--- src/rtl/gun_shot_ctrl.sv ---
// Gun position and single-bullet sequencer; buttons act 2 cycles after the pin, motion only on frame_tick.
// No backpressure: shot_fired is combinational in the launch cycle, all other outputs are registered.
module gun_shot_ctrl #(
    parameter int STEP     = 15,
    parameter int XMIN     = 20,
    parameter int XMAX     = 620,
    parameter int Y0       = 440,
    parameter int BSTEP    = 8,
    parameter int COOLDOWN = 8
) (
    input  logic       clk,
    input  logic       rst_n,
    input  logic       frame_tick,
    input  logic       bDer,
    input  logic       bIzq,
    input  logic       bFire,
    input  logic       hit,
    output logic [9:0] gunx,
    output logic [9:0] bullet_x,
    output logic [9:0] bullet_y,
    output logic       bullet_active,
    output logic       shot_fired
);

    localparam int          CW      = (COOLDOWN < 2) ? 1 : $clog2(COOLDOWN + 1);
    localparam logic [9:0]  GUN_RST = 10'd310;

    typedef enum logic [1:0] {IDLE, FLY, HIT} state_t;

    state_t          state, state_nxt;
    logic [2:0]      sync1, sync2;   // {fire, left, right}
    logic            fire_d;
    logic            fire_req;
    logic [CW-1:0]   cooldown;
    logic            right, left, fire_rise;
    logic [10:0]     gun_wide, gun_up, gun_dn;
    logic [9:0]      gun_nxt;

    always_ff @(posedge clk or negedge rst_n) begin
        if (!rst_n) begin
            sync1  <= '0;
            sync2  <= '0;
            fire_d <= 1'b0;
        end else begin
            sync1  <= {bFire, bIzq, bDer};
            sync2  <= sync1;
            fire_d <= sync2[2];
        end
    end

    assign right     = sync2[0] & ~sync2[1];
    assign left      = sync2[1] & ~sync2[0];
    assign fire_rise = sync2[2] & ~fire_d;

    // Saturating step at 11 bits; bit 10 of gun_dn flags an underflow below zero.
    always_comb begin
        gun_wide = {1'b0, gunx};
        gun_up   = gun_wide + 11'(STEP);
        gun_dn   = gun_wide - 11'(STEP);
        gun_nxt  = gunx;
        if (right)
            gun_nxt = (gun_up > 11'(XMAX)) ? 10'(XMAX) : gun_up[9:0];
        else if (left)
            gun_nxt = (gun_dn[10] || gun_dn < 11'(XMIN)) ? 10'(XMIN) : gun_dn[9:0];
    end

    always_ff @(posedge clk or negedge rst_n) begin
        if (!rst_n) state <= IDLE;
        else        state <= state_nxt;
    end

    always_comb begin
        state_nxt = state;
        case (state)
            IDLE: if (frame_tick && fire_req && cooldown == '0) state_nxt = FLY;
            FLY: begin
                if (hit)                                    state_nxt = HIT;
                else if (frame_tick && bullet_y < 10'(BSTEP)) state_nxt = IDLE;
            end
            HIT:  if (frame_tick) state_nxt = IDLE;
            default: state_nxt = IDLE;
        endcase
    end

    always_comb begin
        bullet_active = (state == FLY);
        shot_fired    = (state == IDLE) && frame_tick && fire_req && (cooldown == '0);
    end

    // A fire edge landing on the same cycle as frame_tick is lost: the tick clears fire_req.
    always_ff @(posedge clk or negedge rst_n) begin
        if (!rst_n) begin
            gunx     <= GUN_RST;
            bullet_x <= '0;
            bullet_y <= '0;
            fire_req <= 1'b0;
            cooldown <= '0;
        end else begin
            if (frame_tick) gunx <= gun_nxt;

            if (frame_tick)     fire_req <= 1'b0;
            else if (fire_rise) fire_req <= 1'b1;

            case (state)
                IDLE: begin
                    if (frame_tick) begin
                        if (cooldown != '0) begin
                            cooldown <= cooldown - 1'b1;
                        end else if (fire_req) begin
                            bullet_x <= gunx;
                            bullet_y <= 10'(Y0);
                        end
                    end
                end
                FLY: begin
                    if (!hit && frame_tick) begin
                        if (bullet_y < 10'(BSTEP)) cooldown <= CW'(COOLDOWN);
                        else                       bullet_y <= bullet_y - 10'(BSTEP);
                    end
                end
                HIT: begin
                    if (frame_tick) cooldown <= CW'(COOLDOWN);
                end
                default: ;
            endcase
        end
    end

endmodule
--- config.mk ---
export PLATFORM = ihp-sg13g2
export DESIGN_NAME = gun_shot_ctrl
export DESIGN_NICKNAME = d
export VERILOG_FILES = /design/src/rtl/gun_shot_ctrl.sv
export SDC_FILE = /design/constraint.sdc
export NUM_CORES = 1
export LEC_CHECK = 0
export ABC_AREA = 1
export BUFFER_PORTS_ARGS = -buffer_cell sg13g2_buf_2
export CAP_MARGIN = 15
export CELL_PAD_IN_SITES_DETAIL_PLACEMENT = 0
export CELL_PAD_IN_SITES_GLOBAL_PLACEMENT = 1
export CORE_AREA = 20 20 114 117
export CTS_CLUSTER_DIAMETER = 30
export CTS_CLUSTER_SIZE = 4
export DETAILED_ROUTE_END_ITERATION = 10
export DIE_AREA = 0 0 134 137
export PLACE_DENSITY = 0.95
export SYNTH_ARGS = -nofsm -noshare
export SYNTH_HDL_FRONTEND = slang
export SYNTH_SLANG_ARGS = --single-unit
--- constraint.sdc ---
create_clock -name clk -period 2.2 [get_ports clk]
set_clock_uncertainty 0.05 [all_clocks]
set_input_delay 0.11 -clock clk [delete_from_list [all_inputs] [get_ports clk]]
set_output_delay 0.11 -clock clk [all_outputs]
set_load 0.05 [all_outputs]
==> results of run 1 <==
==> flip-flops by register name, summed over array words and instances, names as in the netlist, 2 cells and up <==
name / cells
bullet_y: 7
bullet_x: 10
cooldown: 4
gunx: 10
state: 2
sync2: 3
sync1: 3
==> report_power, final <==
| group | switching (W) | internal (W) |
|---|---|---|
| Clock | 0.000167 | 0.000160 |
| Combinational | 0.000838 | 0.000384 |
| Sequential | 0.000155 | 0.00135 |
| Total | 0.00116 | 0.00189 |
==> final timing paths <==
| path | to | slack (ns) |
|---|---|---|
| setup / recovery | shot_fired | 0.46 |
| hold / removal | sync1[2] | 0.08 |
| setup reg to reg | gunx[0] | 0.65 |
| hold reg to reg | sync2[0] | 0.14 |
| max in group asynchronous | bullet_x[8] | 1.56 |
| min in group clk | sync2[0] | 0.14 |
==> metal layers <==
layer	GRT usage (%)	vias up	part of all wire, %
Metal1	-	1058	-
Metal2	13.0	890	50
Metal3	9.52	15	47
Metal4	0	0	2.2
Metal5	0	-	0
==> cell type report <==
cell class,count,area (µm²),share of cell area (%)
Sequential cell,41,2010,43.6
Multi-Input combinational cell,194,1690,36.8
Timing Repair Buffer,55,508,11.0
Inverter,36,205,4.45
Clock buffer,9,131,2.84
Clock inverter,7,38.1,0.827
Tie cell,3,21.8,0.473
==> cell families after synthesis <==
group                  count (synthesis)  share of synthesized area [%]
AND/OR/NAND/NOR                      150                           31.7
buffers and inverters                 45                           7.22
AO/OA/AOI/OAI                         41                           9.58
flip-flops                            41                           50.3
XOR/XNOR                               3                           1.09
other                                  1                          0.182
==> placed cells by master (no fill, tap or decap) <==
master and count:
o21ai_1 22, inv_2 2, nor2_2 6, nor2_1 24, nor2b_1 6, tielo 3
buf_1 15, nand4_1 9, nand2_1 69, dlygate4sd3_1 5, a21oi_1 16, nor3_2 2
a21oi_2 1, a21o_1 1, inv_4 1, nand2b_1 4, nor3_1 10, xnor2_1 3
inv_1 40, buf_2 35, nand2b_2 2, dfrbpq_1 41, nor4_2 1, buf_4 9
a22oi_1 1, nand3_1 12, nand2_2 5
==> stage by stage <==
stage	hold slack (ns)	std cells	power (W)	worst slack [ns]
floorplan	0.0922	283	0.00240	0.738
finish	0.0767	345	0.00305	0.457
detailed placement	0.135	324	0.00273	0.701
global route	0.0730	345	0.00323	0.313
global placement	0.135	324	0.00271	0.723
CTS	0.00160	344	0.00307	0.451
==> critical path, stage by stage (launching register included) <==
cell	delay, ns
dfrbpq_1	0.22
nor3_2	0.14
nand2b_2	0.09
nor2_2	0.10
nand3_1	0.13
inv_2	0.06
nor2_2	0.04
inv_2	0.03
nand2_2	0.04
a21oi_2	0.09
nand2_2	0.08
buf_1	0.15
inv_1	0.05
buf_2	0.15
==> results.md, run 1 <==
* Peak supply drop at 0.00429 V
* CTS H-Tree Depth at 3
* RePlAce Congestion at 0.501
* Sequential share of the synthesized area at 50.3%
* Worst R2R Start: gunx[2]
* Count leader, synth: nand2_1
* Post-CTS sizing at 0
* Initial Util at 47.1%
* Final period util at 79.2%
* Avg Vias per Cell at 5.69
* Worst-margin pin slew at 0.281 ns
* Max Fclk at 574 MHz
* Global-route wire length before repair at 11.6 mm
* Reg2Reg Depth at 9
* Share of cells above drive strength 1 at 18.6%
* Mapped cell area at 4000 µm²
* Worst skew pair latency at 0.23 ns
* Root buffer cell: buf_4
* Worst slew margin at 88.8%
* Largest net degree at the start of global routing at 9
* Crit start category: flop
* FP Rows at 24
* Final setup violation count at 0
* Lkg Pwr at 261 nW
* Post-synth top area cell: dfrbpq_1
* Commonest cells post-synth: nand2_1, dfrbpq_1, inv_1
* Pwr/cell area at 663 nW/µm²
* Vias in the first global route at 2035
* Beginning of the critical path: bullet_y[3]
* Max-fanout violation count at 0
* Filler Cell Count at 499
* Crit path capture type: output port
* Average routed wire per standard cell at 20.4 µm
* Total CTS buffers at 9
* Post-route ant nets at 0
* Crit path max fanout at 8
* Post-layout util at 54.2%
* Area growth, synth to finish at 15.2%
* Max Slew Vio Count at 0
* Post-CTS Setup Bufs at 0
* Initial drt markers at 117
* Distinct cells, synth at 26
* Ranking of synthesized cells by area: dfrbpq_1, nand2_1, o21ai_1
* Syn_area_per_cell at 14.2 µm²
* Gr usage total at 5.54%
* Top FF cell, synth: dfrbpq_1
* Tmin final at 1.74 ns
* RSZ-0062 raised after global routing: no
* DRT Pass-1 Iters at 4
* DP HPWL at 5.59 mm
* Remaining DRCs at 0
* Die area at 18400 µm²
* I/O pin cnt at 39
* Yosys top cell area share at 50.3%
* Hold-fix buffers at CTS at 4
* Clock tree buffer depth at 2
* Ant. Diodes at 0
* Synth warn at 1
* TNS Setup at 0 ns
* Metal4 WL post-DR at 153 µm
* Synthesized instance count at 281
* Clock tree sinks at 41
* Die Wd at 134 µm
* Worst Hold Class: primary input to async pin
* Chip height at 137 µm
* Total grt overflow at 0
* Vias at 1963
* Final nets at 347
* Worst path required time at 2.04 ns
* Data arrival, critical path at 1.58 ns
* Port bufs at 35
* Clock slew at reported path FFs at 0.04 ns
* FF+latch count, synth at 41
* Status: complete, no violations
* Core area at 8490 µm²
* Max-Cap Viols at 0
* Routed WL at 7.04 mm
* Tap cells at 0
* Final Cell Area at 4600 µm²
* Area post-placement at 4350 µm²
* Antenna violations before repair at 0
* Metal3 WL post-DR at 3.34 mm
* Critical path type: flop to output port
* Final Hold Viols at 0
* DRT Metal2 WL at 3.54 mm
* CTS tree: done
(Power assumes the default switching activity.)
==> run 2, diff against run 1 <==
--- a/config.mk
+++ b/config.mk
@@ -10,12 +10,12 @@
 export CAP_MARGIN = 15
 export CELL_PAD_IN_SITES_DETAIL_PLACEMENT = 0
 export CELL_PAD_IN_SITES_GLOBAL_PLACEMENT = 1
-export CORE_AREA = 20 20 114 117
+export CORE_AREA = 20 20 117 120
 export CTS_CLUSTER_DIAMETER = 30
 export CTS_CLUSTER_SIZE = 4
 export DETAILED_ROUTE_END_ITERATION = 10
-export DIE_AREA = 0 0 134 137
-export PLACE_DENSITY = 0.95
+export DIE_AREA = 0 0 137 140
+export PLACE_DENSITY = 0.9
 export SYNTH_ARGS = -nofsm -noshare
 export SYNTH_HDL_FRONTEND = slang
 export SYNTH_SLANG_ARGS = --single-unit
==> constraint.sdc (replaced) <==
create_clock -name clk -period 1.8 [get_ports clk]
set_clock_uncertainty 0.05 [all_clocks]
set_input_delay 0.09 -clock clk [delete_from_list [all_inputs] [get_ports clk]]
set_output_delay 0.09 -clock clk [all_outputs]
set_load 0.05 [all_outputs]
==> run 2 against run 1 <==
Critical path depth decreased by 1. Sequential power increased by 22%. Total power increased by 23%. Cell count increased by 0.87%. Critical path type unchanged.
==> results.md, run 2 (synthesis gave the netlist of run 1 again) <==
* Crit path max fanout at 5 (was 8)
* Largest regs: bullet_x: 10 flops, gunx: 10 flops, bullet_y: 7 flops (unchanged)
* Filler Cell Count at 556 (was 499)
* Crit-path slowest cell: dfrbpq_1 (unchanged)
* DRT Pass-1 Iters at 4 (unchanged)
* Worst-margin pin slew at 0.251 ns (was 0.281 ns)
* Final period util at 87.8%
* CP bufs+invs at 4 (was 5)
* Clock share of power at 10.9% (was 10.7%)
* I/O pin cnt at 39 (unchanged)
* Clock slew at reported path FFs at 0.04 ns (about the same)
* Max Slew Vio Count at 0 (unchanged)
* Crit path capture type: output port (unchanged)
* Initial Util at 43.8% (was 47.1%)
* Pwr/cell area at 810 nW/µm² (was 663 nW/µm²)
* Worst Hold Class: primary input to async pin (unchanged)
* Final Hold Viols at 0 (unchanged)
* Pre-CTS setup slack at 0.319 ns (was 0.701 ns)
* Clock tree buffer depth at 2 (unchanged)
* Global-route wire length before repair at 11.6 mm (about the same)
* Gr usage total at 5.35% (was 5.54%)
* Lkg Pwr at 298 nW (was 261 nW)
* FP Rows at 25 (was 24)
* Core area at 9120 µm² (was 8490 µm²)
* Antenna violations before repair at 0 (unchanged)
* Final nets at 350 (was 347)
* RSZ-0062 raised after global routing: no (unchanged)
* Worst slew margin at 90.0% (was 88.8%)
* Sw frac at 38.0% (about the same)
* Reg power frac at 48.9% (was 49.2%)
* Max-Cap Viols at 0 (unchanged)
* Vias in the first global route at 2027 (was 2035)
* Tmin final at 1.58 ns
* Ant. Diodes at 0 (unchanged)
* Vias at 1952 (was 1963)
* CTS H-Tree Depth at 3 (unchanged)
* Avg Vias per Cell at 5.61 (was 5.69)
* Max Fclk at 633 MHz
* Die Wd at 137 µm (was 134 µm)
* Max-fanout violation count at 0 (unchanged)
* Data arrival, critical path at 1.44 ns (was 1.58 ns)
* Gate power share at 40.2% (was 40.1%)
* Root buffer cell: buf_4 (unchanged)
* Largest net degree at the start of global routing at 9 (unchanged)
* DP HPWL at 5.52 mm (was 5.59 mm)
* Final worst slack at 0.220 ns (was 0.457 ns)
* Tap cells at 0 (unchanged)
* Max stage delay on crit path at 0.22 ns (about the same)
* Most used cells in the layout excluding fill and tap cells: nand2_1, dfrbpq_1, inv_1, buf_2, nor2_1 (unchanged)
* Worst skew pair latency at 0.23 ns (about the same)
* Worst path required time at 1.66 ns (was 2.04 ns)
* Critical path type: flop to output port (unchanged)
* Die area at 19200 µm² (was 18400 µm²)
* CP Cell Sequence: nor3_2 > nand2b_2 > nor2_2 > nand3_1 > inv_2 > nor2_2 > inv_2 > nand2_2 > a21oi_2 > nand2_2 > inv_1 > buf_2 (was nor3_2 > nand2b_2 > nor2_2 > nand3_1 > inv_2 > nor2_2 > inv_2 > nand2_2 > a21oi_2 > nand2_2 > buf_1 > inv_1 > buf_2)
* Port bufs at 35 (unchanged)
* Total CTS buffers at 9 (unchanged)
* Initial drt markers at 91 (was 117)
* Switching Power at 0.00142 W (was 0.00116 W)
* Peak supply drop at 0.00456 V (was 0.00429 V)
* Area growth, synth to finish at 15.8% (was 15.2%)
* Chip height at 140 µm (was 137 µm)
* Routed WL at 7.05 mm (was 7.04 mm)
* Status: complete, no violations (unchanged)
* Post-CTS sizing at 0 (unchanged)
* Final setup violation count at 0 (unchanged)
* Average routed wire per standard cell at 20.3 µm (was 20.4 µm)
* Commonest non-fill, non-tap cell in the layout: nand2_1 (unchanged)
* TNS Setup at 0 ns (unchanged)
* Clock tree sinks at 41 (unchanged)
* Worst path top cell family by delay: simple AND/OR/NAND/NOR gates (unchanged)
* Total grt overflow at 0 (unchanged)
* RePlAce Congestion at 0.520 (was 0.501)
* Post-route ant nets at 0 (unchanged)
* CTS tree: done (unchanged)
* Crit start category: flop (unchanged)
* Internal power at 0.00232 W (was 0.00189 W)
* Remaining DRCs at 0 (unchanged)
* Share of cells above drive strength 1 at 18.4% (was 18.6%)
==> run 2: metal layers <==
metal	global-route usage (%)	part of all wire (%)	wire [µm]
Metal4	0	2.2	156
Metal5	0	0	0
Metal2	12.5	48	3410
Metal3	9.29	49	3480
==> run 2: cell type report <==
cell class	count	area [µm²]	area share, %
clock buffer	9	131	2.82
clock inverter	7	38.1	0.824
inverter	36	205	4.43
multi-input combinational	194	1690	36.6
sequential	41	2010	43.4
tie	3	21.8	0.471
timing repair buffer	58	530	11.5
==> run 2: repair_timing <==
item | in CTS | in global routing
setup buffers | 0 | 4
setup endpoints to repair | 0 | 1
hold buffers | 5 | 0
endpoints found under the hold margin | 5 | 0
==> run 2: worst paths after layout <==
kind                             start           to  slack (ns)  cells past startpoint
min                              rst_n  bullet_y[4]        0.02                      1
max                        bullet_y[3]   shot_fired        0.22                     12
max in group asynchronous        rst_n     sync1[2]        1.14                      3
min reg2reg                   sync1[0]     sync2[0]        0.15                      0
max reg2reg                bullet_y[3]  bullet_x[5]        0.25                     13
min in group clk              sync1[0]     sync2[0]        0.15                      0
==> run 2: power by group through the flow <==
stage,Combinational [W],Clock (W),Sequential (W)
finish,0.00151,0.000409,0.00183
global route,0.00165,0.000464,0.00186
global placement,0.00149,0,0.00184
CTS,0.00150,0.000426,0.00183
floorplan,0.000822,0,0.00211
detailed placement,0.00149,0,0.00185
==> run 2: per-stage QoR <==
stage | hold slack (ns) | power (W) | utilization (%) | area, µm² | cells
finish | 0.0218 | 0.00375 | 50.7 | 4630 | 348
global route | 0.00587 | 0.00398 | 50.7 | 4630 | 348
CTS | 0.0138 | 0.00376 | 50.4 | 4600 | 344
detailed placement | 0.131 | 0.00334 | 47.7 | 4350 | 323
global placement | 0.132 | 0.00333 | 47.7 | 4350 | 323
floorplan | 0.0722 | 0.00293 | - | 4010 | 283
